`src/rtl/barrel_shift_arbiter_pkg.sv`:
```
// Shared types and constants for the two-requester shift arbiter.
// Optional grant statistics are enabled with SHIFT_ARB_STATS_EN.
package barrel_shift_arbiter_pkg;

  localparam int DATA_W = 4;
  localparam int AMT_W  = 2;

  localparam logic LEFT  = 1'b0;
  localparam logic RIGHT = 1'b1;

  typedef enum logic [1:0] {
    IDLE,
    EXEC,
    RESP
  } state_e;

endpackage

```
`src/rtl/barrel_shift_arbiter_if.sv`:
```
// Request/response bundle between two requesters, the arbiter
// and the result consumer.
interface barrel_shift_arbiter_if;
  import barrel_shift_arbiter_pkg::*;

  logic              req0_valid;
  logic              req0_ready;
  logic [DATA_W-1:0] req0_data;
  logic [AMT_W-1:0]  req0_amt;
  logic              req0_dir;

  logic              req1_valid;
  logic              req1_ready;
  logic [DATA_W-1:0] req1_data;
  logic [AMT_W-1:0]  req1_amt;
  logic              req1_dir;

  logic              rsp_valid;
  logic              rsp_ready;
  logic              rsp_id;
  logic [DATA_W-1:0] rsp_data;

  modport master (
    output req0_valid, req0_data, req0_amt, req0_dir,
    output req1_valid, req1_data, req1_amt, req1_dir,
    output rsp_ready,
    input  req0_ready, req1_ready,
    input  rsp_valid, rsp_id, rsp_data
  );

  modport slave (
    input  req0_valid, req0_data, req0_amt, req0_dir,
    input  req1_valid, req1_data, req1_amt, req1_dir,
    input  rsp_ready,
    output req0_ready, req1_ready,
    output rsp_valid, rsp_id, rsp_data
  );

endinterface

```
`src/rtl/barrel_shifter.sv`:
```
// Combinational logical barrel shifter, zero fill in both
// directions.
module barrel_shifter
  import barrel_shift_arbiter_pkg::*;
(
  input  logic [DATA_W-1:0] data_i,
  input  logic [AMT_W-1:0]  amt_i,
  input  logic              dir_i,
  output logic [DATA_W-1:0] data_o
);

  always_comb begin
    data_o = '0;
    unique case (dir_i)
      LEFT:    data_o = data_i << amt_i;
      RIGHT:   data_o = data_i >> amt_i;
      default: data_o = '0;
    endcase
  end

endmodule

```
`src/rtl/barrel_shift_arbiter.sv`:
```
// Two requesters share one barrel shifter: grant, execute, respond.
// SHIFT_ARB_STATS_EN adds saturating per-requester grant counters.
module barrel_shift_arbiter
  import barrel_shift_arbiter_pkg::*;
#(
  parameter bit PRIO_FIXED = 1'b0
) (
  input  logic clk,
  input  logic rst_n,
  barrel_shift_arbiter_if.slave bus
`ifdef SHIFT_ARB_STATS_EN
  ,
  output logic [7:0] grant_cnt0,
  output logic [7:0] grant_cnt1
`endif
);

  state_e            state_q, state_d;
  logic              ptr_q, ptr_d;
  logic [DATA_W-1:0] op_data_q, op_data_d;
  logic [AMT_W-1:0]  op_amt_q, op_amt_d;
  logic              op_dir_q, op_dir_d;
  logic              op_id_q, op_id_d;
  logic [DATA_W-1:0] rsp_data_q, rsp_data_d;
  logic              rsp_id_q, rsp_id_d;

  logic              grant;
  logic              pick;
  logic [DATA_W-1:0] sh_out;

  barrel_shifter u_shifter (
    .data_i (op_data_q),
    .amt_i  (op_amt_q),
    .dir_i  (op_dir_q),
    .data_o (sh_out)
  );

  always_comb begin
    state_d    = state_q;
    ptr_d      = ptr_q;
    op_data_d  = op_data_q;
    op_amt_d   = op_amt_q;
    op_dir_d   = op_dir_q;
    op_id_d    = op_id_q;
    rsp_data_d = rsp_data_q;
    rsp_id_d   = rsp_id_q;
    grant      = 1'b0;
    pick       = 1'b0;
    unique case (state_q)
      IDLE: begin
        if (bus.req0_valid || bus.req1_valid) begin
          grant = 1'b1;
          // ptr_q names the favoured requester on contention
          if (bus.req0_valid && bus.req1_valid)
            pick = PRIO_FIXED ? 1'b0 : ptr_q;
          else
            pick = bus.req1_valid;
          op_data_d = pick ? bus.req1_data : bus.req0_data;
          op_amt_d  = pick ? bus.req1_amt  : bus.req0_amt;
          op_dir_d  = pick ? bus.req1_dir  : bus.req0_dir;
          op_id_d   = pick;
          ptr_d     = ~pick;
          state_d   = EXEC;
        end
      end
      EXEC: begin
        rsp_data_d = sh_out;
        rsp_id_d   = op_id_q;
        state_d    = RESP;
      end
      RESP: begin
        if (bus.rsp_ready)
          state_d = IDLE;
      end
      default: state_d = IDLE;
    endcase
  end

  always_ff @(posedge clk or negedge rst_n) begin
    if (!rst_n) begin
      state_q    <= IDLE;
      ptr_q      <= 1'b0;
      op_data_q  <= '0;
      op_amt_q   <= '0;
      op_dir_q   <= 1'b0;
      op_id_q    <= 1'b0;
      rsp_data_q <= '0;
      rsp_id_q   <= 1'b0;
    end else begin
      state_q    <= state_d;
      ptr_q      <= ptr_d;
      op_data_q  <= op_data_d;
      op_amt_q   <= op_amt_d;
      op_dir_q   <= op_dir_d;
      op_id_q    <= op_id_d;
      rsp_data_q <= rsp_data_d;
      rsp_id_q   <= rsp_id_d;
    end
  end

  assign bus.req0_ready = grant & ~pick;
  assign bus.req1_ready = grant & pick;
  assign bus.rsp_valid  = (state_q == RESP);
  assign bus.rsp_data   = rsp_data_q;
  assign bus.rsp_id     = rsp_id_q;

`ifdef SHIFT_ARB_STATS_EN
  logic [7:0] grant_cnt0_q, grant_cnt0_d;
  logic [7:0] grant_cnt1_q, grant_cnt1_d;

  always_comb begin
    grant_cnt0_d = grant_cnt0_q;
    grant_cnt1_d = grant_cnt1_q;
    if (bus.req0_ready && grant_cnt0_q != 8'hFF)
      grant_cnt0_d = grant_cnt0_q + 8'd1;
    if (bus.req1_ready && grant_cnt1_q != 8'hFF)
      grant_cnt1_d = grant_cnt1_q + 8'd1;
  end

  always_ff @(posedge clk or negedge rst_n) begin
    if (!rst_n) begin
      grant_cnt0_q <= '0;
      grant_cnt1_q <= '0;
    end else begin
      grant_cnt0_q <= grant_cnt0_d;
      grant_cnt1_q <= grant_cnt1_d;
    end
  end

  assign grant_cnt0 = grant_cnt0_q;
  assign grant_cnt1 = grant_cnt1_q;
`endif

endmodule

```
`src/flat_wrapper.sv`:
```
// flat-port wrapper written by rule: the top's interface ports become plain ports
module barrel_shift_arbiter_flat import barrel_shift_arbiter_pkg::*;
#(
  parameter bit PRIO_FIXED = 1'b0
)
  (clk, rst_n, bus_req0_valid, bus_req0_data, bus_req0_amt, bus_req0_dir, bus_req1_valid, bus_req1_data, bus_req1_amt, bus_req1_dir, bus_rsp_ready, bus_req0_ready, bus_req1_ready, bus_rsp_valid, bus_rsp_id, bus_rsp_data);
  barrel_shift_arbiter_if bus_i ();
  input  logic clk;
  input  logic rst_n;
  input wire logic [$bits(bus_i.req0_valid)-1:0] bus_req0_valid;
  input wire logic [$bits(bus_i.req0_data)-1:0] bus_req0_data;
  input wire logic [$bits(bus_i.req0_amt)-1:0] bus_req0_amt;
  input wire logic [$bits(bus_i.req0_dir)-1:0] bus_req0_dir;
  input wire logic [$bits(bus_i.req1_valid)-1:0] bus_req1_valid;
  input wire logic [$bits(bus_i.req1_data)-1:0] bus_req1_data;
  input wire logic [$bits(bus_i.req1_amt)-1:0] bus_req1_amt;
  input wire logic [$bits(bus_i.req1_dir)-1:0] bus_req1_dir;
  input wire logic [$bits(bus_i.rsp_ready)-1:0] bus_rsp_ready;
  output wire logic [$bits(bus_i.req0_ready)-1:0] bus_req0_ready;
  output wire logic [$bits(bus_i.req1_ready)-1:0] bus_req1_ready;
  output wire logic [$bits(bus_i.rsp_valid)-1:0] bus_rsp_valid;
  output wire logic [$bits(bus_i.rsp_id)-1:0] bus_rsp_id;
  output wire logic [$bits(bus_i.rsp_data)-1:0] bus_rsp_data;
  assign bus_i.req0_valid = bus_req0_valid;
  assign bus_i.req0_data = bus_req0_data;
  assign bus_i.req0_amt = bus_req0_amt;
  assign bus_i.req0_dir = bus_req0_dir;
  assign bus_i.req1_valid = bus_req1_valid;
  assign bus_i.req1_data = bus_req1_data;
  assign bus_i.req1_amt = bus_req1_amt;
  assign bus_i.req1_dir = bus_req1_dir;
  assign bus_i.rsp_ready = bus_rsp_ready;
  assign bus_req0_ready = bus_i.req0_ready;
  assign bus_req1_ready = bus_i.req1_ready;
  assign bus_rsp_valid = bus_i.rsp_valid;
  assign bus_rsp_id = bus_i.rsp_id;
  assign bus_rsp_data = bus_i.rsp_data;
  barrel_shift_arbiter #(.PRIO_FIXED(PRIO_FIXED)) u_core (.clk(clk), .rst_n(rst_n), .bus(bus_i));
endmodule
```
`config.mk`:
```
export PLATFORM = asap7
export DESIGN_NAME = barrel_shift_arbiter_flat
export DESIGN_NICKNAME = d
export VERILOG_FILES = /design/src/rtl/barrel_shift_arbiter_pkg.sv /design/src/rtl/barrel_shift_arbiter_if.sv /design/src/rtl/barrel_shifter.sv /design/src/rtl/barrel_shift_arbiter.sv /design/src/flat_wrapper.sv
export SDC_FILE = /design/constraint.sdc
export NUM_CORES = 1
export LEC_CHECK = 0
export BUFFER_PORTS_ARGS = -buffer_cell BUFx2_ASAP7_75t_R
export CORE_ASPECT_RATIO = 1.25
export CORE_UTILIZATION = 50
export CORNER = TC
export DETAILED_ROUTE_END_ITERATION = 16
export PLACE_DENSITY = 0.79
export SETUP_SLACK_MARGIN = 2.0
export SLEW_MARGIN = 5
export SYNTH_ARGS = -nofsm -noshare
export SYNTH_HDL_FRONTEND = slang
export SYNTH_HIERARCHICAL = 1
export SYNTH_MINIMUM_KEEP_SIZE = 0
export SYNTH_SLANG_ARGS = --single-unit
```
`constraint.sdc`:
```
# times in ps, capacitances in fF
create_clock -name clk -period 370 [get_ports clk]
set_input_delay 18.5 -clock clk [delete_from_list [all_inputs] [get_ports clk]]
set_output_delay 18.5 -clock clk [all_outputs]
set_load 0.5 [all_outputs]
```
==> impl_metrics.ini, run 1 <==
[logic_synthesis]
yosysSeqAreaShare = 0.429
synth_flop_cell = DFFASRHQNx1
ys_ff_latch = 16
synthCells = 99
syn_area_per_cell_um2 = 0.143
yosysTopAreaCell = DFFASRHQNx1
synth_cell_types = 24
async_flop_share = 1.00
yosysMostFrequentCell = INVx1
synth.area.top_cells = DFFASRHQNx1, AO221x2, AO21x1
synth_top_area_frac = 0.429
synth_area_um2 = 14.1
synth_commonest_cells = INVx1, DFFASRHQNx1, AO21x1
yosysWarnings = 34

[critical_path]
crit_slowest_cell = DFFASRHQNx1
reg2regPathDepth = 6
cp.arrival_ps = 248
path_cells = AND2x4 > OA211x2 > BUFx2
rrSetupSlack_ps = 129
timing.critical_path.slowest_cell_delay_ps = 94
r2r_end = u_core/bus.rsp_data[2]
end_kind = primary output
startpoint = u_core/state_q[1]
crit_type = flop to primary output
r2r-start = u_core/op_dir_q
start_kind = flop
critPathMaxFanout = 9
worstPathRequired_ps = 352

[power_and_ir_drop]
ir_worst_vdd_mv = 8.76
p_int_uw = 187
pwr-share-clk = 0.077
switchingPower_uw = 118
power_frac_seq = 0.335
p_comb_frac = 0.588
sw_frac_of_total = 0.387
p_per_area_mw_per_mm2 = 16200
p_leak_uw = 0.0116

[clock_tree]
cts_tree = done
clk_latency_ps = 43
cts.path.max_buffers = 2
h-tree-depth = 1
clockRootBuffer = BUFx2
cts_hold_buf = 9
numCtsBuffers = 3
clkTransAtPathRegs_ps = 27
cts.sink_count = 16
postCtsSetupBuffers = 0
cts_resized = 0

[place]
place_inst = 179
place_ws_ps = 135
postPlaceCellArea_um2 = 17.5
hpwlAfterDp_um = 194
portBuffers = 26
place.gp.congestion = 0.514

[die]
rows = 21
die_y_um = 7.95
die_area_um2 = 53.7
ioPinCount = 27
core_um2 = 26.6
dieWidth_um = 6.76
start_util = 0.531

[route]
m4_length_um = 31
viasPerCell = 5.57
wl_m3_um = 131
ant_nets = 0
wl_m2_um = 84
drt-initial-drc-count = 21
wl_um = 259
wl_per_cell_um = 1.31
route.detailed.drc = 0
num_vias = 1098
dr.pass1.iters = 4

[global_route]
grt_max_degree = 17
grt_usage = 0.0646
grt_overflow = 0
grt_pass1_vias = 1108
grt_pass1_wl_um = 433

[sta]
max-slew-margin-rel = 0.746
post-route-period-util = 0.720
tightest_slew_ps = 81.3
rsz0062_at_grt = no
tns_ps = 0
finalSetupViolCount = 0
fin_ws_ps = 104
max_freq_mhz = 3760
finalMaxSlewViolations = 0
period_needed_ps = 266
hold_viol = 0
finalClockSkew_ps = 2.89

[min_path]
worstHoldStart = bus_rsp_ready
hold_end = u_core/state_q[1]
min_path_type = primary input to flop
whs_path_depth = 4

[cells_and_area]
diodes = 0
area_delta_synth_final_pct = 33.3
drive_above_1_share = 0.465
stdcell_area_um2 = 18.9
nNetsFinal = 176
instances_no_fill = 197

[status]
status = complete, no violations

[job]
timing.max_cap.violations = 0
[power groups by stage]
| stage | Clock [µW] | Combinational (µW) | Sequential [µW] |
|---|---|---|---|
| after floorplan | 0 | 159 | 99.0 |
| after global placement | 0 | 173 | 104 |
| after detailed placement | 0 | 176 | 104 |
| after CTS | 23.7 | 178 | 102 |
| after global routing | 25.3 | 188 | 104 |
| final | 23.6 | 180 | 102 |
[per-stage QoR]
step | hold slack, ps | power (µW) | util
after global routing | 7.01 | 318 | 0.708
after detailed placement | 29.0 | 279 | 0.658
after global placement | 28.8 | 277 | 0.658
final | 8.37 | 305 | 0.708
after CTS | 0.786 | 304 | 0.691
after floorplan | -2.66 | 258 | -
[worst max-delay path, delay by kind of cell, from the launching register on]
family                 cells  cell delay (ps)
AOI/OAI and AO/OA          1               45
DFF                        1               94
and+or+nand+nor            1               39
buffers and inverters      1               25
[logic make-up after synthesis]
logic type | share of synthesized area
AO/OA/AOI/OAI | 0.307
flip-flops | 0.429
buffers and inverters | 0.0897
AND/OR/NAND/NOR | 0.171
other | 0.00309
[cells in the final DEF (no fill, tap or decap), types with 2 or more instances in the layout]
cell,Yosys,final
AO211x2,2,2
AND2x2,6,6
AND3x1,6,6
INVx1,17,17
AO22x1,2,2
DFFASRHQNx1,16,16
AO31x2,2,2
BUFx2,0,44
OA211x2,3,3
AO221x2,6,6
OA21x2,4,4
TIEHIx1,1,16
NAND2x1,4,4
OAI21x1,2,2
OR3x1,3,3
AO21x1,9,9
NOR2x1,7,7
[routing by layer]
layer  GRT usage  vias up  part of all wire
M6             0        0                 0
M7             0        -                 0
M4        0.0391       11              0.12
M2         0.108      586              0.32
M5        0.0304        0             0.042
M1             -      435                 -
M3         0.139       66              0.51
[layout make-up]
class	count	area (µm²)
tie	16	0.700
timing repair buffer	41	2.99
inverter	19	0.889
sequential	16	6.07
fill	131	7.79
clock buffer	3	0.219
tap	42	1.22
multi-input combinational	60	6.77
[worst max-delay path by stage]
stage,endpoint
global route,bus_req1_ready
CTS,bus_req0_ready
finish,bus_req0_ready
global placement,u_core/bus.rsp_data[2]
floorplan,u_core/bus.rsp_data[2]
detailed placement,u_core/bus.rsp_data[2]
[flip-flops by register name, summed over array words and instances (netlist names)]
| name | flops |
|---|---|
| u_core/op_id_q | 1 |
| u_core/bus.rsp_id | 1 |
| u_core/op_amt_q | 2 |
| u_core/op_data_q | 4 |
| u_core/ptr_q | 1 |
| u_core/op_dir_q | 1 |
| u_core/bus.rsp_data | 4 |
| u_core/state_q | 2 |
Power figures use the tool's default switching activity.
==> run 2, diff against run 1 <==
Settings changed: ABC_AREA from default to 1, PLACE_DENSITY 0.79 to 0.77.
Clock period 370 ps to 250 ps, I/O delays scaled along.
==> impl_metrics.ini, run 2 <==
[power_and_ir_drop]
p_per_area_mw_per_mm2 = 23700
ir_worst_vdd_mv = 10.0
p_leak_uw = 0.0149
power_uw = 558

[critical_path]
crit_type = flop to primary output
cp.arrival_ps = 226
path_cells = NAND2x2 > NOR2x2 > NAND2x1 > INVx1 > BUFx2
start_kind = flop
end_kind = primary output
worstPathRequired_ps = 238
crit_slowest_cell = DFFASRHQNx1
timing.critical_path.slowest_cell_delay_ps = 74
critPathMaxFanout = 8

[logic_synthesis]
synth_cell_types = 22
yosysWarnings = 34
ys_ff_latch = 16
async_flop_share = 1.00
syn_area_per_cell_um2 = 0.133
synth_commonest_cells = INVx1, NAND2x1, DFFASRHQNx1
synth_top_area_frac = 0.315
yosysSeqAreaShare = 0.315
yosysMostFrequentCell = INVx1
synth.area.top_cells = DFFASRHQNx1, NAND2x1, NAND2x2
synthCells = 145
synth_flop_cell = DFFASRHQNx1
synth_area_um2 = 19.2
yosysTopAreaCell = DFFASRHQNx1

[sta]
tns_ps = 0
hold_viol = 0
finalSetupViolCount = 0
fin_ws_ps = 11.2
timing.hold.ws_ps = 2.36
finalMaxSlewViolations = 0
max_freq_mhz = 4190
finalClockSkew_ps = 3.98
max-slew-margin-rel = 0.776
tightest_slew_ps = 71.6
post-route-period-util = 0.955
rsz0062_at_grt = no
period_needed_ps = 239

[route]
wl_um = 317
ant_nets = 0
route.detailed.drc = 0
dr.pass1.iters = 2
viasPerCell = 5.20
wl_per_cell_um = 1.28
drt-initial-drc-count = 6
num_vias = 1289

[clock_tree]
cts_tree = done
clkTransAtPathRegs_ps = 29
numCtsBuffers = 3
cts.sink_count = 16
cts_resized = 0
cts.path.max_buffers = 2
clk_latency_ps = 44
h-tree-depth = 1
clockRootBuffer = BUFx2

[cells_and_area]
area_delta_synth_final_pct = 22.3
final_common_cell = BUFx2
final_cell_mix = BUFx2, INVx1, NAND2x1, DFFASRHQNx1, TIEHIx1
drive_above_1_share = 0.333
diodes = 0
final_util = 0.633
nNetsFinal = 218

[place]
portBuffers = 26
place_ws_ps = 27.5
hpwlAfterDp_um = 268
place.gp.congestion = 0.504

[global_route]
grt_pass1_wl_um = 559
grt_usage = 0.0635
grt_overflow = 0
grt_max_degree = 17
grt_pass1_vias = 1324

[die]
die_area_um2 = 67.5
rows = 25
die_y_um = 8.94
core_um2 = 37.2
ioPinCount = 27
start_util = 0.518
dieWidth_um = 7.55

[job]
timing.max_cap.violations = 0

[min_path]
min_path_type = primary input to flop

[status]
status = complete, no violations
[run 2: changes by cell type in the layout (fill, tap and decap cells not counted), sizes merged, moves of 4 or more]
cell    before  now
OAI21        2   13
INV         19   35
AND2         7    0
AO21         9    5
AOI211       0    6
OA21         4    0
AOI21        1   13
NAND2        4   30
AO221        6    0
[run 2: final timing paths]
kind                                     from                endpoint  slack, ps  cells after the start
max                         u_core/state_q[1]          bus_req0_ready         11                      5
max in group asynchronous               rst_n     u_core/op_data_q[3]        210                      4
max reg2reg                u_core/op_amt_q[1]  u_core/bus.rsp_data[2]         24                      7
min in group asynchronous               rst_n  u_core/bus.rsp_data[3]         15                      4
min reg2reg                    u_core/op_id_q          u_core/op_id_q         58                      1
min                          bus_req0_data[2]     u_core/op_data_q[2]          2                      5
[run 2: power breakdown]
part | switching (µW) | internal (µW) | total (µW)
Sequential | 16.5 | 122 | 139
Clock | 24.0 | 25.7 | 49.8
Combinational | 227 | 142 | 369
Total | 268 | 290 | 558
[run 2: metal layers]
| metal | global-route usage | wire [µm] | part of all wire |
|---|---|---|---|
| M7 | 0 | 0 | 0 |
| M6 | 0 | 0 | 0 |
| M5 | 0.0290 | 19 | 0.060 |
| M4 | 0.0163 | 17 | 0.054 |
| M3 | 0.151 | 184 | 0.58 |
| M2 | 0.108 | 95 | 0.30 |
[run 2: metrics by stage]
| stage | cells | area, µm² |
|---|---|---|
| global route | 248 | 23.5 |
| floorplan | 160 | 19.9 |
| global placement | 235 | 22.5 |
| finish | 248 | 23.5 |
| detailed placement | 235 | 22.5 |
| CTS | 246 | 23.4 |
[run 2: area by class of cell]
class                           instances  area (µm²)
Fill cell                             209        13.6
Multi-Input combinational cell         86        9.96
Sequential cell                        16        6.07
Timing Repair Buffer                   41        3.16
Inverter                               35        1.81
Tap cell                               50        1.46
Tie cell                               16       0.700
Clock buffer                            4       0.394
[run 2: what timing repair did]
| action | 4_1_cts | 5_1_grt |
|---|---|---|
| hold endpoints to repair | 18 | 0 |
| setup buffers | 0 | 2 |
| hold buffers | 7 | 0 |
| endpoints found under the setup margin | 0 | 2 |
[run 2: cells by family after synthesis]
family | count (synthesis) | synth area share
AOI/OAI and AO/OA | 37 | 0.235
buffers and inverters | 42 | 0.165
DFF | 16 | 0.315
other | 1 | 0.00227
and+or+nand+nor | 49 | 0.283
[run 2: worst max-delay path: cells and delay by family, from the launching register on]
kind	cells	cell delay, ps
simple gates	3	76
flops	1	74
buf+inv	2	31
==> run 3, diff against run 2 <==
Settings changed: ABC_AREA 1 to default, PLACE_DENSITY 0.77 to 0.79.
==> impl_metrics.ini, run 3 (same netlist as run 1, synthesis figures left out) <==
[die]
core_um2 = 26.6
start_util = 0.531
die_y_um = 7.95
die_area_um2 = 53.7
rows = 21
ioPinCount = 27
dieWidth_um = 6.76

[critical_path]
cp.arrival_ps = 266
end_kind = flop
start_kind = flop
critPathMaxFanout = 6
r2r-start = u_core/op_dir_q
crit_type = flop to flop
reg2regPathDepth = 6
worstPathRequired_ps = 276
r2r_end = u_core/bus.rsp_data[2]
rrSetupSlack_ps = 10

[global_route]
grt_usage = 0.0655
grt_overflow = 0
grt_pass1_vias = 1050
grt_max_degree = 17
grt_pass1_wl_um = 428

[cells_and_area]
final_cell_mix = BUFx2, INVx1, DFFASRHQNx1, TIEHIx1, AO21x1
area_delta_synth_final_pct = 33.9
final_common_cell = BUFx2
nNetsFinal = 177
fillers = 140
stdcell_area_um2 = 18.9
diodes = 0
multi_input_area_um2 = 6.77
instances_no_fill = 198
register_area_um2 = 6.07
final_util = 0.711
drive_above_1_share = 0.468

[power_and_ir_drop]
power_uw = 471
p_comb_frac = 0.616
p_per_area_mw_per_mm2 = 24900
p_leak_uw = 0.0117
switchingPower_uw = 178
p_int_uw = 293
sw_frac_of_total = 0.378
pwr-share-clk = 0.073
ir_worst_vdd_mv = 11.9
power_frac_seq = 0.311

[clock_tree]
h-tree-depth = 1
cts_resized = 0
clk_latency_ps = 43
cts.path.max_buffers = 2
numCtsBuffers = 3
clockRootBuffer = BUFx2
cts.sink_count = 16
cts_tree = done
postCtsSetupBuffers = 0
clkTransAtPathRegs_ps = 27

[sta]
tightest_slew_ps = 67.3
max-slew-margin-rel = 0.790
rsz0062_at_grt = no
tns_ps = 0
finalMaxSlewViolations = 0
post-route-period-util = 0.961
hold_viol = 0
finalSetupViolCount = 0
max_freq_mhz = 4160
period_needed_ps = 240
finalClockSkew_ps = 3.01

[route]
ant_nets = 0
route.detailed.drc = 0
wl_per_cell_um = 1.30
num_vias = 1069
wl_um = 258
viasPerCell = 5.40
drt-initial-drc-count = 11
dr.pass1.iters = 3

[status]
status = complete, no violations

[place]
place.gp.congestion = 0.509
postPlaceCellArea_um2 = 17.6
hpwlAfterDp_um = 209
place_inst = 180
portBuffers = 26

[job]
timing.max_cap.violations = 0

[min_path]
min_path_type = primary input to asynchronous set/reset pin
run 3: cell count changes in the layout (fill, tap and decap cells not counted), sizes merged, moves of 3 or more:
cell,change
AND2,+7
AO21,+4
AO22,+3
AO221,+6
AOI21,-12
AOI211,-6
INV,-16
NAND2,-26
OA21,+4
OA211,+3
OAI21,-11
run 3: critical path: stages, from the launching register on:
cell         delay, ps
DFFASRHQNx1         65
INVx1               27
INVx1               32
AO211x2             32
OA211x2             26
AND3x1              24
AO21x1              16
run 3: worst max path at each step:
stage / from / endpoint / slack, ps / cells past startpoint
final: u_core/op_dir_q / u_core/bus.rsp_data[2] / 10 / 6
after global routing: u_core/op_dir_q / u_core/bus.rsp_data[2] / 3 / 6
after CTS: u_core/op_dir_q / u_core/bus.rsp_data[2] / 9 / 6
after detailed placement: u_core/op_dir_q / u_core/bus.rsp_data[2] / 15 / 6
after global placement: u_core/op_dir_q / u_core/bus.rsp_data[2] / 17 / 6
after floorplan: u_core/op_dir_q / u_core/bus.rsp_data[2] / 29 / 6
run 3: stage by stage:
| step | setup slack (ps) | hold WS, ps |
|---|---|---|
| CTS | 9.35 | 2.30 |
| global route | 2.57 | 2.16 |
| floorplan | 28.7 | -8.66 |
| global placement | 17.1 | 22.8 |
| finish | 9.65 | 1.17 |
| detailed placement | 14.7 | 22.9 |
run 3: area by class of cell:
cell class,instances,share of cell area
Clock buffer,3,0.0115
Tie cell,16,0.0370
Timing Repair Buffer,42,0.162
Sequential cell,16,0.320
Multi-Input combinational cell,60,0.357
Inverter,19,0.0470
Tap cell,42,0.0647
run 3: routing by layer:
layer	up-vias	GRT usage	wire, µm
M7	-	0	0
M6	0	0	0
M5	0	0.0238	8
M4	10	0.0310	32
M3	66	0.148	141
M2	556	0.115	74
M1	437	-	-
run 3: power groups by stage:
stage	combinational, µW	sequential (µW)	clock (µW)
after CTS	291	147	35.0
after global routing	305	148	36.8
after global placement	265	148	0
final	290	146	34.5
after floorplan	235	147	0
after detailed placement	268	149	0
run 3: what timing repair did:
action,4_1_cts,5_1_grt
hold buffers,15,0
endpoints found under the hold margin,23,0
setup endpoints to repair,0,0
